### src/rtl/dct_pkg.sv
// Shared types and helpers for the DCT row/column datapath: FSM states, row length,
// accumulator sizing and a width-parametrised signed saturation.
package dct_pkg;

   typedef enum logic [1:0] {LOAD, FETCH, DRAIN, OUT} state_t;

   localparam int ROW_LEN = 8;

   // Eight products summed: three guard bits above the full product width.
   function automatic int acc_width(input int sample_w, input int word_w);
      return sample_w + word_w + 3;
   endfunction

   function automatic logic signed [63:0] saturate(input logic signed [63:0] value,
                                                   input int width);
      logic signed [63:0] hi;
      logic signed [63:0] lo;
      hi = (64'sd1 <<< (width - 1)) - 64'sd1;
      lo = -(64'sd1 <<< (width - 1));
      if (value > hi) return hi;
      if (value < lo) return lo;
      return value;
   endfunction

endpackage

### src/rtl/dct_sat_round.sv
// Combinational accumulator-to-output scaling: optional round, arithmetic shift, saturate.
// Build option: define DCT_ROUND_EN for round-half-up; otherwise the shift truncates toward -inf.
module dct_sat_round
   import dct_pkg::*;
#(
   parameter int ACC_W     = 35,
   parameter int FRAC_BITS = 14,
   parameter int OUT_WIDTH = 12
) (
   input  logic signed [ACC_W-1:0]     i_acc,
   output logic signed [OUT_WIDTH-1:0] o_data
);

   // One extra bit so the rounding bias can never wrap the accumulator.
   logic signed [ACC_W:0] w_biased;
   logic signed [ACC_W:0] w_shifted;

`ifdef DCT_ROUND_EN
   localparam logic signed [ACC_W:0] HALF = (ACC_W + 1)'(2 ** (FRAC_BITS - 1));
   assign w_biased = {i_acc[ACC_W-1], i_acc} + HALF;
`else
   assign w_biased = {i_acc[ACC_W-1], i_acc};
`endif

   assign w_shifted = w_biased >>> FRAC_BITS;
   assign o_data    = OUT_WIDTH'(saturate(64'(w_shifted), OUT_WIDTH));

endmodule

### src/rtl/dct_row_mac.sv
// 1-D 8-point DCT row engine: loads a row, MACs it against ROM coefficients, streams y[0..7].
// Build option: DCT_ROUND_EN selects rounding in dct_sat_round; latency is unchanged.
module dct_row_mac
   import dct_pkg::*;
#(
   parameter int SAMPLE_WIDTH  = 8,
   parameter int WORD_WIDTH    = 24,
   parameter int ADDRESS_WIDTH = 6,
   parameter int FRAC_BITS     = 14,
   parameter int OUT_WIDTH     = 12
) (
   input  logic                            clk,
   input  logic                            rst,
   input  logic                            in_valid,
   output logic                            in_ready,
   input  logic signed [SAMPLE_WIDTH-1:0]  in_sample,
   output logic [ADDRESS_WIDTH-1:0]        rom_address,
   output logic                            rom_read_en,
   input  logic [WORD_WIDTH-1:0]           rom_data,
   output logic                            out_valid,
   input  logic                            out_ready,
   output logic signed [OUT_WIDTH-1:0]     out_data,
   output logic [2:0]                      out_index,
   output logic                            busy
);

   localparam int ACC_W  = acc_width(SAMPLE_WIDTH, WORD_WIDTH);
   localparam int PROD_W = SAMPLE_WIDTH + WORD_WIDTH;

   state_t                          r_state;
   logic [2:0]                      r_cnt;
   logic [2:0]                      r_k;
   logic [2:0]                      r_n_p1;
   logic                            r_vld_p1;
   logic signed [ACC_W-1:0]         r_acc;
   logic signed [SAMPLE_WIDTH-1:0]  r_x [ROW_LEN];
   logic                            r_in_ready;
   logic                            r_out_valid;
   logic                            r_rom_read_en;
   logic                            r_busy;
   logic [ADDRESS_WIDTH-1:0]        r_rom_address;
   logic signed [OUT_WIDTH-1:0]     r_out_data;

   logic                            w_accept;
   logic signed [PROD_W-1:0]        w_prod;
   logic signed [ACC_W-1:0]         w_acc_next;
   logic signed [OUT_WIDTH-1:0]     w_result;

   function automatic logic [ADDRESS_WIDTH-1:0] rom_addr(input logic [2:0] k,
                                                         input logic [2:0] n);
      return ADDRESS_WIDTH'({k, n});
   endfunction

   assign w_accept   = in_valid & r_in_ready;
   assign w_prod     = r_x[r_n_p1] * $signed(rom_data);
   assign w_acc_next = r_acc + ACC_W'(w_prod);

   dct_sat_round #(
      .ACC_W     (ACC_W),
      .FRAC_BITS (FRAC_BITS),
      .OUT_WIDTH (OUT_WIDTH)
   ) u_sat_round (
      .i_acc  (w_acc_next),
      .o_data (w_result)
   );

   // Stage p0: ROM address/strobe issued; stage p1: rom_data arrives and is accumulated.
   always_ff @(posedge clk or posedge rst) begin
      if (rst) begin
         r_state       <= LOAD;
         r_cnt         <= 3'd0;
         r_k           <= 3'd0;
         r_n_p1        <= 3'd0;
         r_vld_p1      <= 1'b0;
         r_acc         <= '0;
         r_in_ready    <= 1'b1;
         r_out_valid   <= 1'b0;
         r_out_data    <= '0;
         r_rom_read_en <= 1'b0;
         r_rom_address <= '0;
         r_busy        <= 1'b0;
      end else begin
         r_vld_p1 <= r_rom_read_en;
         r_n_p1   <= r_cnt;
         if (r_vld_p1) r_acc <= w_acc_next;
         case (r_state)
            LOAD: begin
               if (w_accept) begin
                  if (r_cnt == 3'd7) begin
                     r_state       <= FETCH;
                     r_cnt         <= 3'd0;
                     r_k           <= 3'd0;
                     r_acc         <= '0;
                     r_in_ready    <= 1'b0;
                     r_busy        <= 1'b1;
                     r_rom_read_en <= 1'b1;
                     r_rom_address <= rom_addr(3'd0, 3'd0);
                  end else begin
                     r_cnt <= r_cnt + 3'd1;
                  end
               end
            end
            FETCH: begin
               if (r_cnt == 3'd7) begin
                  r_state       <= DRAIN;
                  r_rom_read_en <= 1'b0;
               end else begin
                  r_cnt         <= r_cnt + 3'd1;
                  r_rom_address <= rom_addr(r_k, r_cnt + 3'd1);
               end
            end
            // The final product lands this cycle, so the result is taken from w_acc_next.
            DRAIN: begin
               r_state     <= OUT;
               r_out_valid <= 1'b1;
               r_out_data  <= w_result;
            end
            OUT: begin
               if (out_ready) begin
                  r_out_valid <= 1'b0;
                  r_cnt       <= 3'd0;
                  if (r_k == 3'd7) begin
                     r_state    <= LOAD;
                     r_in_ready <= 1'b1;
                     r_busy     <= 1'b0;
                     r_k        <= 3'd0;
                  end else begin
                     r_state       <= FETCH;
                     r_k           <= r_k + 3'd1;
                     r_acc         <= '0;
                     r_rom_read_en <= 1'b1;
                     r_rom_address <= rom_addr(r_k + 3'd1, 3'd0);
                  end
               end
            end
            default: r_state <= LOAD;
         endcase
      end
   end

   // Row register is pure data: every row overwrites all eight entries before use.
   always_ff @(posedge clk) begin
      if (w_accept) r_x[r_cnt] <= in_sample;
   end

   assign in_ready    = r_in_ready;
   assign out_valid   = r_out_valid;
   assign out_data    = r_out_data;
   assign out_index   = r_k;
   assign rom_read_en = r_rom_read_en;
   assign rom_address = r_rom_address;
   assign busy        = r_busy;

endmodule

### config.mk
export PLATFORM = ihp-sg13g2
export DESIGN_NAME = dct_row_mac
export DESIGN_NICKNAME = d
export VERILOG_FILES = /design/src/rtl/dct_pkg.sv /design/src/rtl/dct_sat_round.sv /design/src/rtl/dct_row_mac.sv
export SDC_FILE = /design/constraint.sdc
export NUM_CORES = 1
export LEC_CHECK = 0
export BUFFER_PORTS_ARGS = -buffer_cell sg13g2_buf_2
export CELL_PAD_IN_SITES_DETAIL_PLACEMENT = 0
export CELL_PAD_IN_SITES_GLOBAL_PLACEMENT = 1
export CORE_UTILIZATION = 50
export CTS_BUF_LIST = sg13g2_buf_2 sg13g2_buf_4 sg13g2_buf_8
export DETAILED_ROUTE_END_ITERATION = 8
export PLACE_DENSITY_LB_ADDON = 0.1
export SLEW_MARGIN = 10
export SYNTH_ARGS = -nofsm -noshare
export SYNTH_HDL_FRONTEND = slang
export SYNTH_SLANG_ARGS = --single-unit
### constraint.sdc
create_clock -name clk -period 5.9 [get_ports clk]
set_input_delay 0.295 -clock clk [delete_from_list [all_inputs] [get_ports clk]]
set_output_delay 0.295 -clock clk [all_outputs]
set_load 0.05 [all_outputs]
==> out/metrics.cfg, run 1 <==
[status]
status=finished, violations left
violations=fanout limit

[drt]
drt-metal2-wl_um=35000
first_pass_iters=4
avgViaCountPerCell=6.35
drt_iter0_markers=923
wl_per_cell_um=25.1
highest_layer=Metal4
route.detailed.drc=0
ant_nets=0
wirelength_um=65500
vias=16579
wl_metal3_um=27500
wl_metal4_um=2890

[clock_tree]
htree_levels=5
clockBufferDepth=3
cts_buffers=49
cts-root-buf=buf_8
clk_latency_ns=0.31
cts.clk_slew.worst_paths_ns=0.02
cts_hold_buf=0
cts_tree=built
cts.sinks=133

[critical_path]
crit_required_ns=6.07
crit_top_cell=buf_1
start_kind=register
arrival_ns=5.50
cp_max_fo=8
endpoint_kind=register
critPathKind=register to register
max_stage_delay_ns=0.26
critPathSlowestCell=dfrbpq_1

[synthesis]
ys_seq_area_share_pct=20.8
synth_top_cell_by_area=dfrbpq_1
ys_warn_count=1
yosys-top-cells-area=dfrbpq_1, xnor2_1, nand2_1
synth_simple_gate_area_share_pct=25.8
synth_comb_area_leader=simple AND/OR/NAND/NOR gates
synth_compound_area_share_pct=18.9
muxShareOfSynthArea_pct=6.75
synth_seq_cells=133
syn-instance-count=2540
synth.distinct_cells=39
syn-cell-area_um2=31300
syn_avg_cell_area_um2=12.3
synth_ff_type=dfrbpq_1
synth_xor_area_share_pct=18.3
synth_top_area_share_pct=20.8

[timing]
fin_crit_sh_pct=90.2
tightest_slew_ns=1.24
timing.final.hold_violations=0
drv_fanout=1
max_freq_ghz=0.188
setup_violations=0
slew_viol_final=0
maxSlewHeadroom_pct=50.5
min_period_ns=5.32
fin_tns_setup_ns=0
skew_ns=0.00796
rsz0062_at_grt=no

[floorplan]
initial_core_util_pct=51.1
die-width_um=285
core_um2=61300
die_area_um2=81400
taps=0
core.rowCount=65
io_pins=61
fp.dieH_um=285

[final_layout]
fin_nets=2642
fillCellCount=3750
multi_input_comb_area_um2=21900
area_delta_synth_final_pct=3.09
n_antenna_cell=0
drive_gt1_share_pct=5.75
seqCellArea_um2=6520

[placement]
port_buffers=60
place.gp.congestion=0.462
dp_hpwl_um=53300

[grt]
antenna_found_initial=0
grt_pass1_vias=16175
grt_max_degree=17
grt_pass1_wl_um=103000
grt_usage_pct=10.5
grt_overflow=0

[hold_path]
hold_class=primary input to async pin

[run]
maxCapViolations=0

## cell families after synthesis
kind of cell,after synthesis
simple gates,954
compound gates,594
xor+xnor,395
buf+inv,352
flops,133
mux,111
other cells,1
## worst paths after layout
path	end	slack [ns]	depth (start not counted)	from
setup / recovery	out_data[2]	0.58	30	r_n_p1[1]
hold / removal	out_valid	0.24	2	rst
setup reg to reg	out_data[2]	0.58	30	r_n_p1[1]
hold reg to reg	r_vld_p1	0.24	0	rom_read_en
max in group asynchronous	r_acc[0]	4.66	6	rst
min in group clk	r_vld_p1	0.24	0	rom_read_en
## layer usage
metal,vias to the layer above,GRT usage (%)
Metal5,-,0
Metal4,0,0.564
Metal3,385,16.1
Metal2,7564,26.3
Metal1,8630,-
## flip-flops by register name (all words and copies together), names as in the netlist
register,count
r_x,64
r_vld_p1,1
r_cnt,3
rom_read_en,1
in_ready,1
r_n_p1,3
busy,1
out_valid,1
rom_address,6
r_state,2
out_data,12
r_acc,35
out_index,3
## timing repair
action                     CTS  global route
setup endpoints to repair    0            13
gates resized for setup      0             8
setup buffers                0            19
## per-stage QoR
step / std cells / utilization, % / cell area, µm² / setup WS [ns] / hold slack (ns)
after floorplan: 2603 / - / 31800 / 1.66 / 0.191
after global placement: 2536 / 50.4 / 30900 / 0.391 / 0.235
after detailed placement: 2536 / 50.4 / 30900 / 0.314 / 0.238
after CTS: 2590 / 52.3 / 32100 / 0.296 / 0.192
after global routing: 2609 / 52.7 / 32300 / 0.00228 / 0.201
final: 2609 / 52.7 / 32300 / 0.576 / 0.238
## cells in the mapped netlist, types with 5 or more instances
| master | instances |
|---|---|
| mux4_1 | 5 |
| dfrbpq_1 | 133 |
| or4_1 | 8 |
| nand3b_1 | 10 |
| buf_2 | 27 |
| a21o_1 | 67 |
| nand4_1 | 20 |
| a21oi_1 | 202 |
| buf_4 | 21 |
| xor2_1 | 98 |
| nand3_1 | 79 |
| buf_1 | 211 |
| and3_1 | 21 |
| and4_1 | 6 |
| inv_1 | 76 |
| nand2_1 | 324 |
| buf_8 | 13 |
| a221oi_1 | 34 |
| nor2b_1 | 53 |
| nor3_1 | 50 |
| a22oi_1 | 52 |
| nor4_1 | 13 |
| xnor2_1 | 297 |
| or3_1 | 11 |
| nor3_2 | 5 |
| nand2b_1 | 55 |
| o21ai_1 | 236 |
| mux2_1 | 106 |
| nor2_1 | 191 |
| and2_1 | 60 |
| or2_1 | 37 |
## layout by cell type, fill, tap and decap left out, types with 2 or more instances in the layout
cell type	n
buf_1	149
tiehi	64
and2_1	60
nor4_2	2
nor2_1	191
a22oi_1	52
and4_1	5
nor2b_1	53
xnor2_1	297
nand2b_1	55
a221oi_1	34
buf_8	52
o21ai_1	236
nor3_1	49
mux2_1	106
or4_1	8
mux4_1	5
a21oi_2	4
nand2_1	324
nor2_2	4
and3_1	21
a21o_1	67
or3_1	11
nand2_2	4
nand3_1	79
inv_1	81
nand3b_1	10
buf_2	74
nand4_1	20
or2_1	37
nor3_2	6
xor2_1	98
dfrbpq_1	133
nor4_1	13
a21oi_1	201
## final cells by class
type | instances | share of cell area [%]
Clock buffer | 49 | 3.58
Clock inverter | 5 | 0.0843
Inverter | 77 | 1.30
Multi-Input combinational cell | 2054 | 67.7
Sequential cell | 133 | 20.2
Tie cell | 64 | 1.44
Timing Repair Buffer | 227 | 5.69
## worst max-delay path, delay by kind of cell, from the launching register on
kind	cells	cell delay [ns]
and+or+nand+nor	12	1.90
buffers and inverters	5	0.95
AOI/OAI and AO/OA	6	0.90
xor gates and xnor gates	5	0.89
muxes	2	0.29
DFF	1	0.26
Power of run 1 is not shown: default switching activity piles up to over one toggle a cycle in this logic, so the estimate is an artifact.
==> inputs of run 2 (changes only) <==
Settings changed: CAP_MARGIN from default to 10, CORE_ASPECT_RATIO from default to 0.6.
==> run 2 against run 1 <==
Against the previous run: via count up 0.37%; clock skew up 0.0056 ns; non-clock buffer count up 26; design area up 0.68%; global-route usage up 1.1 points; register-to-register slack worse by 0.21 ns; first-iteration DRC count down 10%; cell count up 1.0%; critical path type unchanged; the run still ends with fanout limit unresolved; wire length up 11%; fmax down 3.8%; sequential share of layout area down 0.14 points.
==> out/metrics.cfg, run 2 (same netlist as run 1, synthesis figures left out) <==
[critical_path]
max_stage_delay_ns=0.29  ; was 0.26 ns
crit_top_cell=o21ai_1  ; was buf_1
critPathSlowestCell=dfrbpq_1  ; unchanged
critPathKind=register to register  ; unchanged
cp_max_fo=8  ; unchanged
endpoint_kind=register  ; unchanged
start_kind=register  ; unchanged
arrival_ns=5.71  ; was 5.50 ns
crit_required_ns=6.08  ; was 6.07 ns

[clock_tree]
cts.clk_slew.worst_paths_ns=0.02  ; about the same
cts_hold_buf=0  ; unchanged
clk_latency_ns=0.31  ; about the same
htree_levels=5  ; unchanged
cts_tree=built  ; unchanged
cts.sinks=133  ; unchanged
cts_buffers=49  ; unchanged
cts-root-buf=buf_8  ; unchanged
clockBufferDepth=3  ; unchanged

[grt]
grt_usage_pct=11.6  ; was 10.5%
grt_pass1_vias=17074  ; was 16175
antenna_found_initial=0  ; unchanged
grt_overflow=0  ; unchanged
grt_pass1_wl_um=113000  ; was 103000 µm
grt_max_degree=17  ; unchanged

[drt]
wl_metal4_um=1390  ; was 2890 µm
wl_metal3_um=41800  ; was 27500 µm
first_pass_iters=4  ; unchanged
wirelength_um=72900  ; was 65500 µm
ant_nets=0  ; unchanged
route.detailed.drc=0  ; unchanged
drt-metal2-wl_um=29700  ; was 35000 µm
wl_per_cell_um=27.7  ; was 25.1 µm
drt_iter0_markers=827  ; was 923
avgViaCountPerCell=6.32  ; was 6.35
vias=16641  ; was 16579

[placement]
dpl.cell_count=2545  ; was 2536
dp_hpwl_um=59800  ; was 53300 µm
place.gp.congestion=0.491  ; was 0.462
port_buffers=60  ; unchanged

[timing]
slew_viol_final=0  ; unchanged
min_period_ns=5.54  ; was 5.32 ns
tightest_slew_ns=1.31  ; was 1.24 ns
drv_fanout=1  ; unchanged
maxSlewHeadroom_pct=47.8  ; was 50.5%
max_freq_ghz=0.181  ; was 0.188 GHz
timing.final.hold_violations=0  ; unchanged
fin_crit_sh_pct=93.8  ; was 90.2%
setup_violations=0  ; unchanged
skew_ns=0.0135  ; was 0.00796 ns

[final_layout]
drive_gt1_share_pct=6.19  ; was 5.75%
largest_reg_flops=64  ; unchanged
area_delta_synth_final_pct=3.79  ; was 3.09%
layout_common_cells=nand2_1, xnor2_1, o21ai_1  ; unchanged
fin_nets=2668  ; was 2642
n_antenna_cell=0  ; unchanged
regMostFlops=r_x  ; unchanged
fin_cells=2635  ; was 2609
mostFrequentLayoutCell=nand2_1  ; unchanged

[floorplan]
initial_core_util_pct=51.4  ; was 51.1%
die-width_um=358  ; was 285 µm
io_pins=61  ; unchanged
core_um2=61000  ; was 61300 µm²
fp.dieH_um=229  ; was 285 µm
die_area_um2=82000  ; was 81400 µm²
core.rowCount=50  ; was 65
taps=0  ; unchanged

[hold_path]
hold_class=register to register  ; was primary input to async pin

[run]
maxCapViolations=0  ; unchanged

[status]
status=finished, violations left  ; unchanged
violations=fanout limit  ; unchanged

## run 2: cell count changes in the layout (fill, tap and decap cells not counted)
| cell | delta |
|---|---|
| buf_2 | +13 |
| buf_1 | +11 |
| buf_4 | +2 |
| a21oi_1 | +1 |
| a21oi_2 | -1 |
| and4_1 | +1 |
| and4_2 | -1 |
## run 2: final timing paths
| path | slack, ns | depth (start not counted) | endpoint | start |
|---|---|---|---|---|
| hold reg to reg | 0.22 | 0 | r_n_p1[1] | r_cnt[1] |
| setup / recovery | 0.36 | 33 | out_data[10] | r_n_p1[2] |
| max in group asynchronous | 4.52 | 6 | r_acc[10] | rst |
| min in group asynchronous | 0.28 | 2 | out_index[0] | rst |
| setup reg to reg | 0.36 | 33 | out_data[10] | r_n_p1[2] |
| hold / removal | 0.22 | 0 | r_n_p1[1] | r_cnt[1] |
## run 2: worst max-delay path, delay by kind of cell, from the launching register on
family	cells	cell delay, ns
buffers and inverters	8	1.48
XOR/XNOR	5	0.80
AO/OA/AOI/OAI	11	1.74
AND/OR/NAND/NOR	9	1.06
flip-flops	1	0.29
## run 2: layout make-up
cell class / instances / area [µm²]
tie: 64 / 464
multi-input combinational: 2054 / 21900
sequential: 133 / 6520
timing repair buffer: 253 / 2060
fill: 3630 / 28400
clock buffer: 49 / 1160
clock inverter: 5 / 27.2
inverter: 77 / 421
## run 2: stage by stage
stage / TNS (ns) / util, % / hold WS [ns] / setup WS [ns] / cell area (µm²)
detailed placement: 0 / 50.8 / 0.221 / 0.214 / 31000
finish: 0 / 53.3 / 0.225 / 0.364 / 32500
global placement: 0 / 50.8 / 0.224 / 0.422 / 31000
floorplan: 0 / - / 0.191 / 1.66 / 31800
CTS: 0 / 52.7 / 0.210 / 0.215 / 32200
global route: -0.122 / 53.3 / 0.214 / -0.0435 / 32500
## run 2: timing repair
item	in CTS	in global routing
resized for setup	0	13
setup endpoints to repair	0	13
setup buffers	0	36
## run 2: metal layers
| layer | track usage, % | vias to the layer above | part of all wire, % |
|---|---|---|---|
| Metal1 | - | 8684 | - |
| Metal2 | 21.5 | 7654 | 41 |
| Metal3 | 24.3 | 303 | 57 |
| Metal4 | 0.0944 | 0 | 1.9 |
| Metal5 | 0 | - | 0 |
Power of run 2 is left out for the same reason.
==> inputs of run 3 (changes only) <==
Settings changed: ABC_AREA from default to 1, CORE_MARGIN from default to 25, HOLD_SLACK_MARGIN from default to 0.06.
==> run 3 against run 2 <==
Against the previous run: the run still ends with fanout limit unresolved; fmax increased by 3.3%; register-to-register slack improved by 0.18 ns; synthesized cell count decreased by 8.2%; non-clock buffer count decreased by 104; sequential cell count unchanged; design area decreased by 11%; utilization increased by 0.66 points; clock-buffer cell count unchanged; synthesized area decreased by 13%.
==> out/metrics.cfg, run 3 <==
[critical_path]
cp_max_fo=8  ; unchanged
critPathSlowestCell=dfrbpq_1  ; unchanged
reg2reg_slack_ns=0.54  ; was 0.36 ns
r2r_end=out_data[0]  ; was out_data[10]
endpoint_kind=register  ; unchanged
reg2reg_depth=50  ; was 33
arrival_ns=5.55  ; was 5.71 ns
start_kind=register  ; unchanged
rr_startpoint=r_n_p1[2]  ; unchanged
critPathKind=register to register  ; unchanged
crit_top_cell=nand2_2  ; was o21ai_1
crit_required_ns=6.09  ; was 6.08 ns
max_stage_delay_ns=0.29  ; about the same

[floorplan]
core_um2=53400  ; was 61000 µm²
initial_core_util_pct=51.0  ; was 51.4%
fp.dieH_um=231  ; was 229 µm
taps=0  ; unchanged
io_pins=61  ; unchanged
die-width_um=351  ; was 358 µm
core.rowCount=47  ; was 50
die_area_um2=81100  ; was 82000 µm²

[clock_tree]
cts.sinks=133  ; unchanged
cts.clk_slew.worst_paths_ns=0.02  ; about the same
clk_latency_ns=0.32  ; was 0.31 ns
htree_levels=5  ; unchanged
cts_hold_buf=0  ; unchanged
cts-root-buf=buf_8  ; unchanged
cts_buffers=49  ; unchanged
cts_tree=built  ; unchanged
clockBufferDepth=3  ; unchanged

[final_layout]
seqCellArea_um2=6520  ; unchanged
regMostFlops=r_x  ; unchanged
area_delta_synth_final_pct=5.82  ; was 3.79%
mostFrequentLayoutCell=nand2_1  ; unchanged
largest_reg_flops=64  ; unchanged
multi_input_comb_area_um2=18100  ; was 21900 µm²
fin_nets=2517  ; was 2668
drive_gt1_share_pct=8.53  ; was 6.19%
fillCellCount=3209  ; was 3630
n_antenna_cell=0  ; unchanged
layout_common_cells=nand2_1, nor2_1, inv_1  ; was nand2_1, xnor2_1, o21ai_1

[grt]
antenna_found_initial=0  ; unchanged
grt_max_degree=17  ; unchanged
grt_pass1_vias=14976  ; was 17074
grt_pass1_wl_um=92700  ; was 113000 µm
grt_usage_pct=9.59  ; was 11.6%
grt_overflow=0  ; unchanged

[placement]
place.gp.congestion=0.503  ; was 0.491
port_buffers=60  ; unchanged
dp_hpwl_um=49600  ; was 59800 µm

[drt]
ant_nets=0  ; unchanged
drt-metal2-wl_um=25500  ; was 29700 µm
wl_metal4_um=713  ; was 1390 µm
highest_layer=Metal5  ; was Metal4
wirelength_um=59200  ; was 72900 µm
wl_per_cell_um=23.8  ; was 27.7 µm
first_pass_iters=5  ; was 4
vias=14159  ; was 16641
wl_metal3_um=32900  ; was 41800 µm
route.detailed.drc=0  ; unchanged
avgViaCountPerCell=5.70  ; was 6.32
drt_iter0_markers=600  ; was 827

[timing]
max_freq_ghz=0.187  ; was 0.181 GHz
fin_tns_setup_ns=0  ; unchanged
setup_violations=0  ; unchanged
drv_fanout=1  ; unchanged
fin_crit_sh_pct=90.8  ; was 93.8%
timing.final.hold_violations=0  ; unchanged
tightest_slew_ns=0.475  ; was 1.31 ns
slew_viol_final=0  ; unchanged
min_period_ns=5.36  ; was 5.54 ns
skew_ns=0.0143  ; was 0.0135 ns
maxSlewHeadroom_pct=81.1  ; was 47.8%
whs_ns=0.167  ; was 0.225 ns
rsz0062_at_grt=no

[hold_path]
min_to=r_x[7][6]  ; was r_n_p1[1]
hold_path_startpoint=in_sample[6]  ; was r_cnt[1]
whs_path_depth=3  ; was 0
hold_class=primary input to register  ; was register to register

[run]
maxCapViolations=0  ; unchanged

[synthesis]
ys_seq_area_share_pct=23.9  ; was 20.8%
syn-instance-count=2331  ; was 2540
synth_seq_cells=133  ; unchanged
synth.distinct_cells=36  ; was 39
synth_top_cell_by_area=dfrbpq_1  ; unchanged
ys_warn_count=1  ; unchanged
syn-cell-area_um2=27200  ; was 31300 µm²
yosys-top-cells-area=dfrbpq_1, xor2_1, nand2_1  ; was dfrbpq_1, xnor2_1, nand2_1
synth_ff_type=dfrbpq_1  ; unchanged
yosysMostFrequentCell=nand2_1  ; unchanged
synth_top_area_share_pct=23.9  ; was 20.8%
synth_common_cells=nand2_1, nor2_1, xor2_1, inv_1, a21oi_1  ; was nand2_1, xnor2_1, o21ai_1, buf_1, a21oi_1
syn_avg_cell_area_um2=11.7  ; was 12.3 µm²

[status]
status=finished, violations left  ; unchanged
violations=fanout limit  ; unchanged

==> run 3: metrics by stage <==
stage | utilization, % | setup slack, ns | cells | instance area (µm²)
finish | 54.0 | 0.543 | 2484 | 28800
global route | 54.0 | 0.0267 | 2484 | 28800
CTS | 54.0 | 0.563 | 2481 | 28800
detailed placement | 51.7 | 0.609 | 2427 | 27600
global placement | 51.7 | 0.720 | 2427 | 27600
floorplan | - | 1.93 | 2394 | 27700
==> run 3: what timing repair did <==
action                                  CTS  global route
setup buffers                             0             3
hold endpoints to repair                  0             0
gates resized for setup                   0             2
endpoints found under the setup margin    0             8
==> run 3: cells by family (layout without fill, tap and decap cells) <==
group | count (synthesis) | count (layout) | share of synthesized area [%]
buf+inv | 345 | 435 | 9.43
other cells | 1 | 64 | 0.0266
compound gates | 391 | 391 | 14.0
simple gates | 1083 | 1083 | 32.4
flops | 133 | 133 | 23.9
mux | 2 | 2 | 0.133
xor+xnor | 376 | 376 | 20.0
==> run 3: how the worst max path moves through the flow <==
| stage | startpoint | to | slack (ns) |
|---|---|---|---|
| 4_1_cts | r_n_p1[2] | out_data[1] | 0.56 |
| 6_report | r_n_p1[2] | out_data[0] | 0.54 |
| 3_5_place_dp | r_n_p1[2] | out_data[1] | 0.61 |
| 5_1_grt | r_n_p1[2] | out_data[0] | 0.03 |
| 3_3_place_gp | r_n_p1[2] | out_data[2] | 0.72 |
| 2_1_floorplan | r_n_p1[2] | out_data[0] | 1.93 |
==> run 3: cell type report <==
| class | instances | share of cell area [%] |
|---|---|---|
| clock inverters | 5 | 0.0944 |
| repair buffers | 149 | 4.14 |
| clock buffers | 49 | 4.01 |
| inverters | 232 | 4.58 |
| tie cells | 64 | 1.61 |
| flip-flops and latches | 133 | 22.6 |
| multi-input cells | 1852 | 63.0 |
==> run 3: metal layers <==
| metal | GRT usage [%] | vias to the layer above |
|---|---|---|
| Metal1 | - | 7646 |
| Metal2 | 18.0 | 6357 |
| Metal3 | 20.0 | 152 |
| Metal4 | 0 | 4 |
| Metal5 | 0 | - |
==> run 3: critical path: cells and delay by family (launching register included) <==
kind                   cells  cell delay [ns]
buffers and inverters      3             0.70
AO/OA/AOI/OAI              2             0.18
flip-flops                 1             0.29
AND/OR/NAND/NOR           43             3.80
XOR/XNOR                   2             0.27
Power of run 3 is left out for the same reason.
